## src/rtl/argon_pkg.sv

```systemverilog
// Shared definitions for the ArgonALU control path: bus width, opcodes and
// the request sequencer's state encoding.
package argon_pkg;

    localparam int ARGON_BUS_W = 16;

    // Opcode values understood by ArgonALU.
    typedef enum logic [3:0] {
        ARGON_OP_PASS = 4'h0,
        ARGON_OP_ADD  = 4'h1,
        ARGON_OP_SUB  = 4'h2,
        ARGON_OP_AND  = 4'h3,
        ARGON_OP_OR   = 4'h4,
        ARGON_OP_XOR  = 4'h5
    } argon_op_t;

    typedef enum logic [2:0] {
        ST_IDLE,
        ST_LD_A,
        ST_LD_B,
        ST_LD_F,
        ST_LD_OP,
        ST_RD_Y,
        ST_RD_F,
        ST_DONE
    } argon_seq_state_t;

endpackage

```

## src/rtl/argon_alu_sequencer_if.sv

```systemverilog
// Request/response and ALU-bus bundle of the ArgonALU sequencer.
// Handshakes: a beat transfers on a rising edge where valid and ready are both
// high; valid and its payload stay stable until then, ready may not wait on valid.
interface argon_alu_sequencer_if #(
    parameter int OP_W = 4
);
    localparam int W = argon_pkg::ARGON_BUS_W;

    logic            i_req_valid;
    logic            o_req_ready;
    logic [W-1:0]    i_req_a;
    logic [W-1:0]    i_req_b;
    logic [OP_W-1:0] i_req_op;
    logic            i_req_ldF;
    logic [W-1:0]    i_req_f;

    logic            o_rsp_valid;
    logic            i_rsp_ready;
    logic [W-1:0]    o_rsp_y;
    logic [W-1:0]    o_rsp_f;
    logic            o_rsp_err;
    logic            o_busy;

    logic [W-1:0]    o_alu_bus;
    logic            o_latchA;
    logic            o_latchB;
    logic            o_latchF;
    logic            o_latchOp;
    logic            o_outputY;
    logic            o_outputF;
    logic [W-1:0]    i_alu_bus;
    logic            i_alu_bus_valid;

    modport slave (
        input  i_req_valid, i_req_a, i_req_b, i_req_op, i_req_ldF, i_req_f,
        input  i_rsp_ready, i_alu_bus, i_alu_bus_valid,
        output o_req_ready, o_rsp_valid, o_rsp_y, o_rsp_f, o_rsp_err, o_busy,
        output o_alu_bus, o_latchA, o_latchB, o_latchF, o_latchOp, o_outputY, o_outputF
    );

    modport master (
        output i_req_valid, i_req_a, i_req_b, i_req_op, i_req_ldF, i_req_f,
        output i_rsp_ready, i_alu_bus, i_alu_bus_valid,
        input  o_req_ready, o_rsp_valid, o_rsp_y, o_rsp_f, o_rsp_err, o_busy,
        input  o_alu_bus, o_latchA, o_latchB, o_latchF, o_latchOp, o_outputY, o_outputF
    );

endinterface

```

## src/rtl/argon_seq_timer.sv

```systemverilog
// Saturating wait counter: clear wins over enable, expired is high once the
// count has reached LIMIT.
module argon_seq_timer #(
    parameter int LIMIT = 15
) (
    input  logic i_Clk,
    input  logic i_Reset,
    input  logic clear,
    input  logic enable,
    output logic expired
);
    localparam int CW = (LIMIT < 2) ? 1 : $clog2(LIMIT + 1);

    logic [CW-1:0] count;

    always_ff @(posedge i_Clk or negedge i_Reset) begin
        if (!i_Reset) begin
            count <= '0;
        end else if (clear) begin
            count <= '0;
        end else if (enable && !expired) begin
            count <= count + CW'(1);
        end
    end

    assign expired = (count == CW'(LIMIT));

endmodule

```

## src/rtl/argon_alu_sequencer.sv

```systemverilog
// Serialises one ALU request onto the shared ArgonALU bus with latch strobes,
// then reads back Y and F and returns them on the response port.
module argon_alu_sequencer
    import argon_pkg::*;
#(
    parameter int OP_W    = 4,
    parameter int TIMEOUT = 16
) (
    input  logic                  i_Clk,
    input  logic                  i_Reset,
    argon_alu_sequencer_if.slave  seqIf,
    output argon_seq_state_t      dbgState
);
    localparam int W = ARGON_BUS_W;

    argon_seq_state_t state;
    logic [W-1:0]     regB, regF, busOut, rspY, rspF;
    logic [OP_W-1:0]  regOp;
    logic             regLdF;
    logic             latchA, latchB, latchF, latchOp, outputY, outputF;
    logic             rspValid, rspErr;
    logic             inRead, timerClear, timerExpired;

    // The timer restarts on entry to each read state: it is held clear outside
    // them and cleared again when RD_Y hands over to RD_F.
    assign inRead     = (state == ST_RD_Y) || (state == ST_RD_F);
    assign timerClear = !inRead || ((state == ST_RD_Y) && seqIf.i_alu_bus_valid);

    argon_seq_timer #(.LIMIT(TIMEOUT - 1)) uTimer (
        .i_Clk   (i_Clk),
        .i_Reset (i_Reset),
        .clear   (timerClear),
        .enable  (inRead),
        .expired (timerExpired)
    );

    always_ff @(posedge i_Clk or negedge i_Reset) begin
        if (!i_Reset) begin
            state    <= ST_IDLE;
            regB     <= '0;
            regF     <= '0;
            regOp    <= '0;
            regLdF   <= 1'b0;
            busOut   <= '0;
            latchA   <= 1'b0;
            latchB   <= 1'b0;
            latchF   <= 1'b0;
            latchOp  <= 1'b0;
            outputY  <= 1'b0;
            outputF  <= 1'b0;
            rspValid <= 1'b0;
            rspErr   <= 1'b0;
            rspY     <= '0;
            rspF     <= '0;
        end else begin
            // Strobes and bus are decoded from the next state, so each is a
            // clean register output and the bus is zero whenever no latch fires.
            busOut  <= '0;
            latchA  <= 1'b0;
            latchB  <= 1'b0;
            latchF  <= 1'b0;
            latchOp <= 1'b0;
            outputY <= 1'b0;
            outputF <= 1'b0;
            case (state)
                ST_IDLE: begin
                    if (seqIf.i_req_valid) begin
                        regB   <= seqIf.i_req_b;
                        regF   <= seqIf.i_req_f;
                        regOp  <= seqIf.i_req_op;
                        regLdF <= seqIf.i_req_ldF;
                        rspErr <= 1'b0;
                        busOut <= seqIf.i_req_a;
                        latchA <= 1'b1;
                        state  <= ST_LD_A;
                    end
                end
                ST_LD_A: begin
                    busOut <= regB;
                    latchB <= 1'b1;
                    state  <= ST_LD_B;
                end
                ST_LD_B: begin
                    if (regLdF) begin
                        busOut <= regF;
                        latchF <= 1'b1;
                        state  <= ST_LD_F;
                    end else begin
                        busOut  <= {{(W - OP_W){1'b0}}, regOp};
                        latchOp <= 1'b1;
                        state   <= ST_LD_OP;
                    end
                end
                ST_LD_F: begin
                    busOut  <= {{(W - OP_W){1'b0}}, regOp};
                    latchOp <= 1'b1;
                    state   <= ST_LD_OP;
                end
                ST_LD_OP: begin
                    outputY <= 1'b1;
                    state   <= ST_RD_Y;
                end
                ST_RD_Y: begin
                    if (seqIf.i_alu_bus_valid) begin
                        rspY    <= seqIf.i_alu_bus;
                        outputF <= 1'b1;
                        state   <= ST_RD_F;
                    end else if (timerExpired) begin
                        rspErr   <= 1'b1;
                        rspY     <= '0;
                        rspF     <= '0;
                        rspValid <= 1'b1;
                        state    <= ST_DONE;
                    end else begin
                        outputY <= 1'b1;
                    end
                end
                ST_RD_F: begin
                    if (seqIf.i_alu_bus_valid) begin
                        rspF     <= seqIf.i_alu_bus;
                        rspValid <= 1'b1;
                        state    <= ST_DONE;
                    end else if (timerExpired) begin
                        rspErr   <= 1'b1;
                        rspY     <= '0;
                        rspF     <= '0;
                        rspValid <= 1'b1;
                        state    <= ST_DONE;
                    end else begin
                        outputF <= 1'b1;
                    end
                end
                ST_DONE: begin
                    if (seqIf.i_rsp_ready) begin
                        rspValid <= 1'b0;
                        state    <= ST_IDLE;
                    end
                end
                default: state <= ST_IDLE;
            endcase
        end
    end

    assign seqIf.o_req_ready = (state == ST_IDLE);
    assign seqIf.o_busy      = (state != ST_IDLE);
    assign seqIf.o_rsp_valid = rspValid;
    assign seqIf.o_rsp_y     = rspY;
    assign seqIf.o_rsp_f     = rspF;
    assign seqIf.o_rsp_err   = rspErr;
    assign seqIf.o_alu_bus   = busOut;
    assign seqIf.o_latchA    = latchA;
    assign seqIf.o_latchB    = latchB;
    assign seqIf.o_latchF    = latchF;
    assign seqIf.o_latchOp   = latchOp;
    assign seqIf.o_outputY   = outputY;
    assign seqIf.o_outputF   = outputF;
    assign dbgState          = state;

endmodule

```

## src/flat_wrapper.sv

```systemverilog
// flat-port wrapper written by rule: the top's interface ports become plain ports
module argon_alu_sequencer_flat import argon_pkg::*;
#(
    parameter int OP_W    = 4,
    parameter int TIMEOUT = 16
)
  (i_Clk, i_Reset, dbgState, seqIf_i_req_valid, seqIf_i_req_a, seqIf_i_req_b, seqIf_i_req_op, seqIf_i_req_ldF, seqIf_i_req_f, seqIf_i_rsp_ready, seqIf_i_alu_bus, seqIf_i_alu_bus_valid, seqIf_o_req_ready, seqIf_o_rsp_valid, seqIf_o_rsp_y, seqIf_o_rsp_f, seqIf_o_rsp_err, seqIf_o_busy, seqIf_o_alu_bus, seqIf_o_latchA, seqIf_o_latchB, seqIf_o_latchF, seqIf_o_latchOp, seqIf_o_outputY, seqIf_o_outputF);
  argon_alu_sequencer_if #(.OP_W(OP_W)) seqIf_i ();
  input  logic i_Clk;
  input  logic i_Reset;
  output argon_seq_state_t dbgState;
  input wire logic [$bits(seqIf_i.i_req_valid)-1:0] seqIf_i_req_valid;
  input wire logic [$bits(seqIf_i.i_req_a)-1:0] seqIf_i_req_a;
  input wire logic [$bits(seqIf_i.i_req_b)-1:0] seqIf_i_req_b;
  input wire logic [$bits(seqIf_i.i_req_op)-1:0] seqIf_i_req_op;
  input wire logic [$bits(seqIf_i.i_req_ldF)-1:0] seqIf_i_req_ldF;
  input wire logic [$bits(seqIf_i.i_req_f)-1:0] seqIf_i_req_f;
  input wire logic [$bits(seqIf_i.i_rsp_ready)-1:0] seqIf_i_rsp_ready;
  input wire logic [$bits(seqIf_i.i_alu_bus)-1:0] seqIf_i_alu_bus;
  input wire logic [$bits(seqIf_i.i_alu_bus_valid)-1:0] seqIf_i_alu_bus_valid;
  output wire logic [$bits(seqIf_i.o_req_ready)-1:0] seqIf_o_req_ready;
  output wire logic [$bits(seqIf_i.o_rsp_valid)-1:0] seqIf_o_rsp_valid;
  output wire logic [$bits(seqIf_i.o_rsp_y)-1:0] seqIf_o_rsp_y;
  output wire logic [$bits(seqIf_i.o_rsp_f)-1:0] seqIf_o_rsp_f;
  output wire logic [$bits(seqIf_i.o_rsp_err)-1:0] seqIf_o_rsp_err;
  output wire logic [$bits(seqIf_i.o_busy)-1:0] seqIf_o_busy;
  output wire logic [$bits(seqIf_i.o_alu_bus)-1:0] seqIf_o_alu_bus;
  output wire logic [$bits(seqIf_i.o_latchA)-1:0] seqIf_o_latchA;
  output wire logic [$bits(seqIf_i.o_latchB)-1:0] seqIf_o_latchB;
  output wire logic [$bits(seqIf_i.o_latchF)-1:0] seqIf_o_latchF;
  output wire logic [$bits(seqIf_i.o_latchOp)-1:0] seqIf_o_latchOp;
  output wire logic [$bits(seqIf_i.o_outputY)-1:0] seqIf_o_outputY;
  output wire logic [$bits(seqIf_i.o_outputF)-1:0] seqIf_o_outputF;
  assign seqIf_i.i_req_valid = seqIf_i_req_valid;
  assign seqIf_i.i_req_a = seqIf_i_req_a;
  assign seqIf_i.i_req_b = seqIf_i_req_b;
  assign seqIf_i.i_req_op = seqIf_i_req_op;
  assign seqIf_i.i_req_ldF = seqIf_i_req_ldF;
  assign seqIf_i.i_req_f = seqIf_i_req_f;
  assign seqIf_i.i_rsp_ready = seqIf_i_rsp_ready;
  assign seqIf_i.i_alu_bus = seqIf_i_alu_bus;
  assign seqIf_i.i_alu_bus_valid = seqIf_i_alu_bus_valid;
  assign seqIf_o_req_ready = seqIf_i.o_req_ready;
  assign seqIf_o_rsp_valid = seqIf_i.o_rsp_valid;
  assign seqIf_o_rsp_y = seqIf_i.o_rsp_y;
  assign seqIf_o_rsp_f = seqIf_i.o_rsp_f;
  assign seqIf_o_rsp_err = seqIf_i.o_rsp_err;
  assign seqIf_o_busy = seqIf_i.o_busy;
  assign seqIf_o_alu_bus = seqIf_i.o_alu_bus;
  assign seqIf_o_latchA = seqIf_i.o_latchA;
  assign seqIf_o_latchB = seqIf_i.o_latchB;
  assign seqIf_o_latchF = seqIf_i.o_latchF;
  assign seqIf_o_latchOp = seqIf_i.o_latchOp;
  assign seqIf_o_outputY = seqIf_i.o_outputY;
  assign seqIf_o_outputF = seqIf_i.o_outputF;
  argon_alu_sequencer #(.OP_W(OP_W), .TIMEOUT(TIMEOUT)) u_core (.i_Clk(i_Clk), .i_Reset(i_Reset), .seqIf(seqIf_i), .dbgState(dbgState));
endmodule
```

## config.mk

```make
export PLATFORM = ihp-sg13g2
export DESIGN_NAME = argon_alu_sequencer_flat
export DESIGN_NICKNAME = d
export VERILOG_FILES = /design/src/rtl/argon_pkg.sv /design/src/rtl/argon_alu_sequencer_if.sv /design/src/rtl/argon_seq_timer.sv /design/src/rtl/argon_alu_sequencer.sv /design/src/flat_wrapper.sv
export SDC_FILE = /design/constraint.sdc
export NUM_CORES = 1
export LEC_CHECK = 0
export BUFFER_PORTS_ARGS = -buffer_cell sg13g2_buf_1
export CAP_MARGIN = 20
export CORE_MARGIN = 17
export CORE_UTILIZATION = 30
export DETAILED_ROUTE_END_ITERATION = 10
export PLACE_DENSITY_LB_ADDON = 0.1
export SYNTH_ARGS = -nofsm -noshare
export SYNTH_HDL_FRONTEND = slang
export SYNTH_SLANG_ARGS = --single-unit
```

## constraint.sdc

```tcl
create_clock -name i_Clk -period 1.26 [get_ports i_Clk]
set_clock_uncertainty 0.15 [all_clocks]
set_input_delay 0.126 -clock i_Clk [delete_from_list [all_inputs] [get_ports i_Clk]]
set_output_delay 0.126 -clock i_Clk [all_outputs]
set_load 0.005 [all_outputs]
```

After elaboration in Yosys (flattened, before gate mapping)
Cells that the tools add are included.
- input port bits: 74
- logic and storage cells: 92
- register bits after elaboration: 100
- mux-type cells: 41
- $add $sub $neg: 1
- reductions and logical operators: 19
- eq/ne operators: 14
- operator list (cell ; number):
    two-way mux 16 bit ; 8
    one-hot mux 16 bit (2 select lines) ; 2
    one-hot mux 16 bit (4 select lines) ; 1
    one-hot mux 3 bit (8 select lines) ; 1
    two-way mux 3 bit ; 6
    two-way mux 1 bit ; 16
    == test 3 bit (second input constant) ; 4
    inequality test 2 bit (second input constant) ; 5
    two-way mux 4 bit ; 2
    one-hot mux 1 bit (2 select lines) ; 4
    AND reduction 2 bit ; 4
    == test 3 x 2 -> 1 bit (second input constant) ; 2
    nonzero test 2 bit ; 3
    nonzero test 3 bit ; 2
    adder 4 x 1 -> 4 bit (second input constant) ; 1
    == test 4 bit (second input constant) ; 1
    AND reduction 4 bit ; 1
    == test 3 x 1 -> 1 bit (second input constant) ; 1
    logical NOT 3 bit ; 1
    one-hot mux 1 bit (3 select lines) ; 1
    AND reduction 3 bit ; 1
    logical AND 1 bit ; 2
    logical NOT 1 bit ; 2
    logical OR 1 bit ; 2
    2 further kinds ; 2

Logic depth before layout (Yosys ltp)
Gate-level depths: netlist of run 1.
- depth after elaboration: 5
- gate-level depth with buffers: 7

By module
Synthesis of run 1 repeated with hierarchy kept, for this count alone.
- cells, all modules: 372
- area total of the unflattened synthesis: 7668.6 um^2
- by module, submodules not included (module ; cells an instance ; area an instance (um^2) ; instances):
    argon_alu_sequencer ; 351 ; 7309.3 ; 1
    argon_seq_timer ; 21 ; 359.3 ; 1

Worst setup path before layout of run 1
Ideal clock, no wire load.
- path kind: register to register
- from: register u_core.uTimer.count[1]
- to: register u_core.rspY[10], in the netlist u_core.seqIf.o_rsp_y[10]
- buffers on the path: 2
- arrival: 0.924 ns
- stages on the path, launching flop included: 7
- library setup time: 0.121 ns
- slack: 0.065 ns
- cell sequence: dfrbpq_1 > nand4_1 > buf_2 > and2_1 > nor3_2 > buf_8 > o21ai_1
- word-level cells in the longest chain between the ends: 4
- elaborated cells between the ends (all ways): 5
- classes of those cells: eq/ne (1); mux (4)
- ends and longest elaborated chain (what ; RTL line ; text):
    start: declaration ; argon_seq_timer.sv:14 ; logic [CW-1:0] count;
    start signal: assignment ; argon_seq_timer.sv:22 ; count <= count + CW'(1);
    == test 4 bit (*) ; argon_seq_timer.sv:26 ; assign expired = (count == CW'(LIMIT));
    two-way mux 16 bit (*) ; -- ;
    two-way mux 16 bit (on tied branches) ; -- ;
    one-hot mux 16 bit (2 select lines) (*) ; -- ;
    end signal: assignment ; argon_alu_sequencer.sv:105 ; rspY <= seqIf.i_alu_bus;
    end: declaration ; argon_alu_sequencer.sv:17 ; logic [W-1:0] regB, regF, busOut, rspY, rspF;
Every way passes the cells marked *; elsewhere a longest branch is shown, timed or not. The select of a mux whose other input is x is not followed.
A chain may end at the register's enable or synchronous reset.

Worst setup path in the final report of run 1
- from: register u_core.state[1], in the netlist u_core.dbgState[1]
- to: register u_core.rspY[4], in the netlist u_core.seqIf.o_rsp_y[4]
- word-level cells in the longest chain between the ends: 3
- elaborated cells between the ends (all ways): 6
- classes of those cells: eq/ne (3); mux (1); reduce/logical (2)
- ends and longest elaborated chain (what ; RTL line ; text):
    start: declaration ; argon_alu_sequencer.sv:16 ; argon_seq_state_t state;
    start signal: assignment ; argon_alu_sequencer.sv:39 ; state <= ST_IDLE;
    start signal: assignment ; argon_alu_sequencer.sv:75 ; state <= ST_LD_A;
    start signal: assignment ; argon_alu_sequencer.sv:81 ; state <= ST_LD_B;
    == test 3 bit ; argon_alu_sequencer.sv:65 ; case (state)
    inequality test 2 bit (no line) / nonzero test 2 bit (equally long branches) ; -- ;
    AND reduction 2 bit (no line) ; -- ;
Parallel ways exist; a longest one is shown, timed or not.

==> results of run 1 <==
-- timing repair --
item,4_1_cts,5_1_grt
setup endpoints to repair,1,29
hold endpoints to repair,98,0
hold buffers,73,0
setup buffers,0,2
resized for setup,1,13
-- final timing paths --
path | endpoint | slack (ns) | cells past startpoint
worst min register to register | u_core.seqIf.o_rsp_f[0]$_DFFE_PN0P_ | 0.14 | 2
min in group asynchronous | u_core.regF[7]$_DFFE_PN0P_ | 0.27 | 2
worst max-delay path | u_core.seqIf.o_rsp_y[4]$_DFFE_PN0P_ | 0.07 | 6
worst min-delay path | u_core.seqIf.o_rsp_f[0]$_DFFE_PN0P_ | 0.14 | 2
max in group asynchronous | u_core.seqIf.o_rsp_y[5]$_DFFE_PN0P_ | 0.26 | 5
worst max register to register | u_core.seqIf.o_rsp_y[4]$_DFFE_PN0P_ | 0.07 | 6
-- kinds of logic (layout without fill, tap and decap cells) --
logic type	Yosys count	count (layout)
DFF	100	100
buffers and inverters	69	351
muxes	36	36
AOI/OAI and AO/OA	89	89
and+or+nand+nor	79	79
-- final cells by class --
cell class / instances / area share
Sequential cell: 100 / 0.442
Timing Repair Buffer: 270 / 0.260
Multi-Input combinational cell: 204 / 0.199
Clock buffer: 17 / 0.0677
Inverter: 52 / 0.0260
Clock inverter: 12 / 0.00590
-- critical path, cell delays in order, from the launching register on --
cell and delay (ns):
dfrbpq_1 0.18, buf_1 0.12, nor2b_2 0.16, a21oi_1 0.10, nor3_2 0.13, buf_4 0.17, o21ai_1 0.07
-- layer usage --
metal / wire (um) / vias up / track usage
Metal5: 0 / - / 0
Metal3: 7960 / 18 / 0.111
Metal4: 66 / 0 / 0
Metal1: - / 1886 / -
Metal2: 8990 / 1499 / 0.148
-- state kept, by name, indices dropped and copies added (netlist names) --
register / cells
u_core.regB: 16
u_core.regF: 16
u_core.seqIf.o_alu_bus: 16
u_core.seqIf.o_rsp_f: 16
u_core.seqIf.o_rsp_y: 16
u_core.regOp: 4
u_core.uTimer.count: 4
u_core.dbgState: 3
u_core.regLdF: 1
u_core.seqIf.o_latchA: 1
u_core.seqIf.o_latchB: 1
u_core.seqIf.o_latchF: 1
u_core.seqIf.o_latchOp: 1
u_core.seqIf.o_outputF: 1
u_core.seqIf.o_outputY: 1
u_core.seqIf.o_rsp_err: 1
u_core.seqIf.o_rsp_valid: 1
-- per-stage QoR --
stage                      util  instances  setup WS (ns)
after floorplan               -        373         0.0650
after global placement    0.366        551         0.0605
after detailed placement  0.366        551         0.0378
after CTS                 0.447        653         0.0267
after global routing      0.450        655       -0.00900
final                     0.450        655         0.0714
-- cell usage in the layout, fill, tap and decap left out, types with 11 or more instances in the layout --
cell type / count
a22oi_1: 24
inv_1: 63
nand2_1: 37
buf_16: 16
buf_2: 18
dfrbpq_1: 100
dlygate4sd3_1: 73
o21ai_1: 53
mux2_1: 36
buf_1: 160
a21oi_1: 11
-- power groups by stage --
| stage | clock network (uW) | registers (uW) | logic [uW] |
|---|---|---|---|
| global placement | 0 | 6450 | 2290 |
| floorplan | 0 | 6390 | 1360 |
| detailed placement | 0 | 6450 | 2320 |
| CTS | 2960 | 6420 | 2460 |
| global route | 3080 | 6510 | 2800 |
| finish | 2890 | 6400 | 2480 |
==> impl_metrics.env, run 1 <==
export IMPL_taps=0
export IMPL_first_pass_iters=4
export IMPL_place_hpwl_um=13100
export IMPL_drc=0
export IMPL_synth_warnings=1
export IMPL_cts_sinks=100
export IMPL_tightest_slew_ns=0.222
export IMPL_tns_ns=0
export IMPL_via_count=3403
export IMPL_grt_pass1_wl_um=26600
export IMPL_nFillCells=1467
export IMPL_ioPinCount=135
export IMPL_cts_htree_levels=4
export IMPL_slew_headroom=0.911
export IMPL_cts_clk_slew_worst_paths_ns=0.03
export IMPL_numPortBuffers=134
export IMPL_antenna_left=0
export IMPL_synthTopCellsByArea="dfrbpq_1, mux2_1, o21ai_1"
export IMPL_drv_fanout=1
export IMPL_avgRoutedWirePerCell_um=26.0
export IMPL_dr_first_iter_drc_count=110
export IMPL_antenna_found_initial=0
export IMPL_layout_area_seq_sq_um=4900
export IMPL_reg2reg_from="u_core.dbgState[1]$_DFFE_PN0P_"
export IMPL_critPathCaptureType="flip-flop"
export IMPL_critPathRequiredTime_ns=1.30
export IMPL_status="complete, but fails checks"
export IMPL_fmax_mhz=841
export IMPL_cts_tree="built"
export IMPL_insertion_delay_ns=0.30
export IMPL_postLayoutCellArea_sq_um=11100
export IMPL_yosys_area_share_simple=0.0891
export IMPL_setup_viol=0
export IMPL_diodes=0
export IMPL_numCtsBuffers=17
export IMPL_synth_seq_cells=100
export IMPL_place_congestion=0.522
export IMPL_start_util=0.309
export IMPL_power_density_nw_per_um2=1060
export IMPL_grt_remaining_overflow=0
export IMPL_synth_compound_area_frac=0.112
export IMPL_place_area_sq_um=9010
export IMPL_rsz0062_at_grt="true"
export IMPL_multi_input_area_sq_um=2200
export IMPL_cp_arrival_ns=1.23
export IMPL_die_area_sq_um=37400
export IMPL_vias_per_cell=5.20
export IMPL_die_h_um=193
export IMPL_netlist_top_cells_count="dfrbpq_1, o21ai_1, inv_1"
export IMPL_grt_use_total=0.0638
export IMPL_p_sw_frac=0.210
export IMPL_cts_buffer_depth=2
export IMPL_finalCritPeriodShare=0.943
export IMPL_syn_area_per_cell_sq_um=20.4
export IMPL_hold_class="flip-flop to flip-flop"
export IMPL_cp_start_kind="flip-flop"
export IMPL_holdWs_ns=0.143
export IMPL_crit_type="flip-flop to flip-flop"
export IMPL_synth_most_common_cell="dfrbpq_1"
export IMPL_synth_comb_area_leader="compound AO/OA/AOI/OAI gates"
export IMPL_coreArea_sq_um=24600
export IMPL_cts_root_buf="buf_8"
export IMPL_grt_pass1_vias=3994
export IMPL_drv_slew=0
export IMPL_p_int_uw=9290
export IMPL_period_minus_slack_ns=1.19
export IMPL_synth_cells=373
export IMPL_routed_wl_um=17000
export IMPL_worstPathMaxFanout=8
export IMPL_synth_top_area_share=0.643
export IMPL_violations="fanout limit"
export IMPL_layout_drive_gt1_share=0.0992
export IMPL_synth_xor_area_frac=0
export IMPL_syn_to_final_growth_pct=45.3
export IMPL_rows=41
export IMPL_hold_viol_final=0
export IMPL_p_leak_uw=0.930
export IMPL_p_total_uw=11800
export IMPL_synthMuxAreaShare=0.0857
export IMPL_p_sw_uw=2470
export IMPL_synth_cell_types=27
export IMPL_comb_power_share=0.211
export IMPL_die_w_um=193
export IMPL_synth_area_sq_um=7620
export IMPL_cp_startpoint="u_core.dbgState[1]$_DFFE_PN0P_"
export IMPL_ir_worst_vdd_mv=18.2
export IMPL_yosysTopAreaCell="dfrbpq_1"
export IMPL_power_frac_clock=0.246
export IMPL_fin_nets=719
export IMPL_p_seq_frac=0.544
export IMPL_ys_seq_area_frac=0.643
export IMPL_syn_num_nets=447
export IMPL_synthFlopType="dfrbpq_1"
export IMPL_grt_max_degree=17
export IMPL_drv_cap=0
export IMPL_min_delay_start="u_core.seqIf.o_rsp_f[0]$_DFFE_PN0P_"
Note: power is estimated with default switching activity, not from simulation.
==> run 2, diff against run 1 <==
--- a/config.mk
+++ b/config.mk
@@ -5,11 +5,11 @@
 export SDC_FILE = /design/constraint.sdc
 export NUM_CORES = 1
 export LEC_CHECK = 0
-export BUFFER_PORTS_ARGS = -buffer_cell sg13g2_buf_1
 export CAP_MARGIN = 20
 export CORE_MARGIN = 17
 export CORE_UTILIZATION = 30
 export DETAILED_ROUTE_END_ITERATION = 10
+export DONT_BUFFER_PORTS = 1
 export PLACE_DENSITY_LB_ADDON = 0.1
 export SYNTH_ARGS = -nofsm -noshare
 export SYNTH_HDL_FRONTEND = slang
==> run 2 against run 1 <==
Net effect:
- the run ends with hold timing, fanout limit unresolved
- cell area shrank 9.5%
- sequential share of layout area increased by 4.6 points
- sequential power is 2% higher
- hold slack lost 0.36 ns
- flip-flop and latch count is the same
- register-to-register slack is essentially flat
- worst setup slack improved by 0.0031 ns
- fmax up 0.26%
- combinational power decreased by 15%
- routed wire length is 5.7% lower
- largest power group unchanged
==> impl_metrics.env, run 2 (synthesis results as in run 1) <==
export IMPL_path_delay_family="buffers and inverters"
export IMPL_violations="hold timing, fanout limit"
export IMPL_drv_slew=0
export IMPL_avgRoutedWirePerCell_um=31.8
export IMPL_worstPathMaxFanout=6
export IMPL_cts_root_buf="buf_8"
export IMPL_grt_busiest_layer="Metal2"
export IMPL_postLayoutCellArea_sq_um=10000
export IMPL_place_hpwl_um=11800
export IMPL_die_w_um=193
export IMPL_p_leak_uw=0.993
export IMPL_ioPinCount=135
export IMPL_start_util=0.309
export IMPL_max_stage_delay_ns=0.19
export IMPL_cts_buffer_depth=2
export IMPL_hold_class="input pin to asynchronous set/reset pin"
export IMPL_gr_usage_metal4=0
export IMPL_numPortBuffers=0
export IMPL_postCtsHoldBufs=72
export IMPL_grt_use_total=0.0588
export IMPL_slowest_stage="dfrbpq_1"
export IMPL_cp_arrival_ns=1.21
export IMPL_grt_remaining_overflow=0
export IMPL_drv_fanout=1
export IMPL_grt_pass1_vias=3368
export IMPL_first_pass_iters=4
export IMPL_critPathCaptureType="flip-flop"
export IMPL_layout_commonest_cell="dfrbpq_1"
export IMPL_routed_wl_um=16100
export IMPL_numCtsBuffers=17
export IMPL_slew_headroom=0.929
export IMPL_setup_viol=0
export IMPL_cp_common_cell="buf_4"
export IMPL_cts_htree_levels=4
export IMPL_final_cell_mix="dfrbpq_1, dlygate4sd3_1, inv_1, o21ai_1, nand2_1"
export IMPL_dp_slack_ns=0.0301
export IMPL_vias_per_cell=5.87
export IMPL_p_total_uw=11500
export IMPL_tightest_slew_ns=0.178
export IMPL_rsz0062_at_grt="true"
export IMPL_drc=0
export IMPL_antenna_found_initial=0
export IMPL_critPathRequiredTime_ns=1.29
export IMPL_grt_max_degree=101
export IMPL_rrSetupSlack_ns=0.07
export IMPL_crit_type="flip-flop to flip-flop"
export IMPL_cp_start_kind="flip-flop"
export IMPL_cts_clk_slew_worst_paths_ns=0.03
export IMPL_syn_to_final_growth_pct=31.6
export IMPL_use_metal2=0.137
export IMPL_hold_viol_final=100
export IMPL_dr_first_iter_drc_count=136
export IMPL_period_minus_slack_ns=1.19
export IMPL_fin_ws_ns=0.0745
export IMPL_fin_nets=569
export IMPL_taps=0
export IMPL_power_density_nw_per_um2=1150
export IMPL_insertion_delay_ns=0.30
export IMPL_place_area_sq_um=7910
export IMPL_grt_pass1_wl_um=24200
export IMPL_status="complete, but fails checks"
export IMPL_layout_drive_gt1_share=0.117
export IMPL_antenna_left=0
export IMPL_path_cells="buf_4 -> nor2b_2 -> a21oi_1 -> nor3_2 -> buf_4 -> o21ai_1"
export IMPL_fmax_mhz=844
export IMPL_coreArea_sq_um=24600
export IMPL_diodes=0
export IMPL_die_h_um=193
export IMPL_nFillCells=1472
export IMPL_holdWs_ns=-0.215
export IMPL_cts_tree="built"
export IMPL_metal3_usage=0.102
export IMPL_crit_buf_inv=2
export IMPL_rows=41
export IMPL_die_area_sq_um=37400
export IMPL_drv_cap=0
export IMPL_place_congestion=0.518
export IMPL_ir_worst_vdd_mv=11.7
export IMPL_via_count=2965
export IMPL_finalCritPeriodShare=0.941
export IMPL_cts_sinks=100
-- run 2: layout make-up --
type                       instances  area, sq um  area share
clock inverter                    12         65.3     0.00651
sequential                       100         4900       0.489
inverter                          52          288      0.0288
clock buffer                      17          749      0.0747
multi-input combinational        204         2210       0.221
timing repair buffer             120         1810       0.181
-- run 2: metrics by stage --
stage,std cells,TNS (ns),utilization
6_report,505,0,0.407
3_3_place_gp,400,0,0.321
5_1_grt,505,-0.0177,0.407
2_1_floorplan,373,0,-
4_1_cts,501,0,0.402
3_5_place_dp,400,0,0.321
-- run 2: timing repair --
| action | CTS | global route |
|---|---|---|
| resized for setup | 0 | 19 |
| setup buffers | 0 | 4 |
| endpoints found under the hold margin | 193 | 100 |
| endpoints found under the setup margin | 0 | 50 |
-- run 2: per-layer routing --
| metal | share of wire | wire, um | vias up |
|---|---|---|---|
| Metal5 | 0 | 0 | - |
| Metal4 | 0.0080 | 128 | 0 |
| Metal3 | 0.48 | 7770 | 14 |
| Metal2 | 0.51 | 8160 | 1369 |
| Metal1 | - | - | 1582 |
-- run 2: path summary, 6_finish.rpt --
| path | startpoint | depth (start not counted) | to |
|---|---|---|---|
| setup / recovery | u_core.dbgState[1]$_DFFE_PN0P_ | 6 | u_core.seqIf.o_rsp_y[11]$_DFFE_PN0P_ |
| hold / removal | i_Reset | 0 | u_core.regF[7]$_DFFE_PN0P_ |
| setup reg to reg | u_core.dbgState[1]$_DFFE_PN0P_ | 6 | u_core.seqIf.o_rsp_y[11]$_DFFE_PN0P_ |
| hold reg to reg | u_core.uTimer.count[3]$_DFFE_PN0P_ | 2 | u_core.uTimer.count[3]$_DFFE_PN0P_ |
| max in group asynchronous | i_Reset | 0 | u_core.seqIf.o_rsp_f[13]$_DFFE_PN0P_ |
| min in group i_Clk | seqIf_i_req_ldF | 3 | u_core.regLdF$_DFFE_PN0P_ |
-- run 2: power by group --
group / internal, uW / switching [uW] / total [uW]
logic: 1180 / 921 / 2100
clock network: 1930 / 960 / 2890
registers: 6050 / 483 / 6530
total: 9150 / 2360 / 11500
==> run 3, diff against run 2 <==
--- a/config.mk
+++ b/config.mk
@@ -5,6 +5,7 @@
 export SDC_FILE = /design/constraint.sdc
 export NUM_CORES = 1
 export LEC_CHECK = 0
+export ABC_AREA = 1
 export CAP_MARGIN = 20
 export CORE_MARGIN = 17
 export CORE_UTILIZATION = 30
==> run 3 against run 2 <==
Net effect:
- the run still ends with hold timing, fanout limit unresolved
- clock power barely moved
- synthesized cell count shrank 2.7%
- hold slack lost 0.0075 ns
- die area did not move
- routed wire length shrank 0.36%
- sequential share of layout area is 1.3 points higher
- flip-flop and latch count is the same
- worst setup slack worse by 0.00056 ns
- synthesized area unchanged
- critical path depth rose by 3
- cell area down 2.5%
- clock-buffer cell count did not move
==> impl_metrics.env, run 3 <==
export IMPL_period_minus_slack_ns=1.19
export IMPL_layout_drive_gt1_share=0.129
export IMPL_vias_per_cell=5.81
export IMPL_power_density_nw_per_um2=1200
export IMPL_drc=0
export IMPL_insertion_delay_ns=0.30
export IMPL_r2r_end="u_core.regOp[1]$_DFFE_PN0P_"
export IMPL_die_w_um=193
export IMPL_postLayoutCellArea_sq_um=9780
export IMPL_rows=41
export IMPL_numPortBuffers=0
export IMPL_tns_ns=0
export IMPL_hold_viol_final=100
export IMPL_hold_class="input pin to asynchronous set/reset pin"
export IMPL_crit_type="input pin to flip-flop"
export IMPL_drv_fanout=1
export IMPL_grt_max_degree=101
export IMPL_layout_commonest_cell="dfrbpq_1"
export IMPL_synthTopCellsByArea="dfrbpq_1, mux2_1, nand2_1"
export IMPL_die_area_sq_um=37400
export IMPL_cts_root_buf="buf_8"
export IMPL_synth_cell_types=28
export IMPL_cp_start_kind="input pin"
export IMPL_worstPathMaxFanout=8
export IMPL_first_pass_iters=4
export IMPL_numCtsBuffers=17
export IMPL_p_total_uw=11700
export IMPL_final_cell_mix="dfrbpq_1, dlygate4sd3_1, nand2_1, inv_1, o21ai_1"
export IMPL_finalCritPeriodShare=0.941
export IMPL_crit_buf_inv=4
export IMPL_cp_common_cell="buf_4"
export IMPL_synthFlopType="dfrbpq_1"
export IMPL_r2r_cells=6
export IMPL_place_congestion=0.554
export IMPL_start_util=0.309
export IMPL_routed_wl_um=16000
export IMPL_rrSetupSlack_ns=0.08
export IMPL_taps=0
export IMPL_place_hpwl_um=11400
export IMPL_die_h_um=193
export IMPL_status="complete, but fails checks"
export IMPL_holdWs_ns=-0.222
export IMPL_wl_metal2_um=8110
export IMPL_fmax_mhz=843
export IMPL_place_area_sq_um=7730
export IMPL_setup_viol=0
export IMPL_drv_cap=0
export IMPL_via_count=2834
export IMPL_yosysTopAreaCell="dfrbpq_1"
export IMPL_p_leak_uw=1.01
export IMPL_fin_nets=552
export IMPL_dr_wl_metal3_um=7850
export IMPL_max_stage_delay_ns=0.39
export IMPL_ioPinCount=135
export IMPL_synth_top_area_share=0.643
export IMPL_critPathRequiredTime_ns=1.29
export IMPL_cts_htree_levels=4
export IMPL_cp_arrival_ns=1.21
export IMPL_ys_seq_area_frac=0.643
export IMPL_cts_sinks=100
export IMPL_diodes=0
export IMPL_reg2reg_from="u_core.dbgState[0]$_DFFE_PN0P_"
export IMPL_synth_cells=363
export IMPL_syn_area_per_cell_sq_um=21.0
export IMPL_coreArea_sq_um=24600
export IMPL_grt_use_total=0.0585
export IMPL_cts_clk_slew_worst_paths_ns=0.03
export IMPL_path_delay_family="buffers and inverters"
export IMPL_drv_slew=0
export IMPL_synth_warnings=1
export IMPL_grt_pass1_vias=3270
export IMPL_antenna_found_initial=0
export IMPL_critPathCaptureType="flip-flop"
export IMPL_grt_pass1_wl_um=23700
export IMPL_postCtsHoldBufs=72
export IMPL_tightest_slew_ns=0.207
export IMPL_slowest_stage="dlygate4sd3_1"
export IMPL_syn_num_nets=437
export IMPL_netlist_top_cells_count="dfrbpq_1, nand2_1, o21ai_1"
export IMPL_synth_seq_cells=100
export IMPL_cts_buffer_depth=2
export IMPL_synth_area_sq_um=7620
export IMPL_synth_most_common_cell="dfrbpq_1"
export IMPL_antenna_left=0
export IMPL_slew_headroom=0.917
export IMPL_path_cells="dlygate4sd3_1 -> inv_2 -> nor3_2 -> nor2_1 -> nand2_2 -> buf_4 -> buf_4 -> nand2_1 -> o21ai_1"
export IMPL_dr_first_iter_drc_count=131
export IMPL_cts_tree="built"
export IMPL_violations="hold timing, fanout limit"
export IMPL_grt_remaining_overflow=0
export IMPL_ir_worst_vdd_mv=7.44
export IMPL_syn_to_final_growth_pct=28.3
export IMPL_metal4_length_um=26
export IMPL_avgRoutedWirePerCell_um=32.8
==> run 3: changes by cell type after synthesis, sizes merged, moves of 6 or more <==
cell / before / now
nor2: 9 / 15
nand2: 38 / 68
inv: 52 / 43
o21ai: 53 / 45
a22oi: 24 / 15
==> run 3: cell type report <==
type | count | area [sq um]
Sequential cell | 100 | 4900
Multi-Input combinational cell | 206 | 2170
Clock buffer | 17 | 749
Inverter | 43 | 254
Fill cell | 1467 | 14800
Timing Repair Buffer | 110 | 1640
Clock inverter | 12 | 65.3
==> run 3: layer usage <==
metal / up-vias / share of wire / GRT usage
Metal4: 0 / 0.0016 / 0
Metal3: 6 / 0.49 / 0.106
Metal5: - / 0 / 0
Metal2: 1300 / 0.51 / 0.130
Metal1: 1528 / - / -
==> run 3: cell families (layout without fill, tap and decap cells) <==
family          count (synthesis)  count (layout)  share of synthesized area
mux                            37              37                     0.0886
simple gates                  101             101                      0.109
xor+xnor                        2               2                    0.00381
buf+inv                        57             182                     0.0733
compound gates                 66              66                     0.0821
flops                         100             100                      0.643
==> run 3: how the worst max path moves through the flow <==
stage / startpoint / endpoint / slack, ns / depth (start not counted)
finish: seqIf_i_alu_bus_valid / u_core.seqIf.o_rsp_y[11]$_DFFE_PN0P_ / 0.07 / 9
global placement: u_core.dbgState[0]$_DFFE_PN0P_ / u_core.regOp[2]$_DFFE_PN0P_ / 0.04 / 6
floorplan: u_core.dbgState[1]$_DFFE_PN0P_ / u_core.regB[1]$_DFFE_PN0P_ / 0.12 / 6
CTS: u_core.dbgState[1]$_DFFE_PN0P_ / u_core.regOp[1]$_DFFE_PN0P_ / 0.008 / 6
global route: u_core.dbgState[0]$_DFFE_PN0P_ / u_core.seqIf.o_rsp_f[2]$_DFFE_PN0P_ / -0.005 / 8
detailed placement: u_core.dbgState[1]$_DFFE_PN0P_ / u_core.regOp[2]$_DFFE_PN0P_ / -0.004 / 6
==> run 3: per-stage QoR <==
step | std cells | setup slack [ns] | utilization
6_report | 488 | 0.0739 | 0.397
5_1_grt | 488 | -0.00506 | 0.397
4_1_cts | 485 | 0.00801 | 0.395
3_5_place_dp | 383 | -0.00428 | 0.314
3_3_place_gp | 383 | 0.0416 | 0.314
2_1_floorplan | 363 | 0.121 | -
==> run 3: repair_timing <==
action,in CTS,in global routing
setup buffers,1,3
setup endpoints to repair,5,40
endpoints found under the hold margin,192,100
resized for setup,1,6
pin swaps,1,3
==> run 3: where the power goes <==
| part | internal [uW] | switching (uW) |
|---|---|---|
| registers | 6230 | 563 |
| logic | 1100 | 910 |
| clock network | 1930 | 978 |
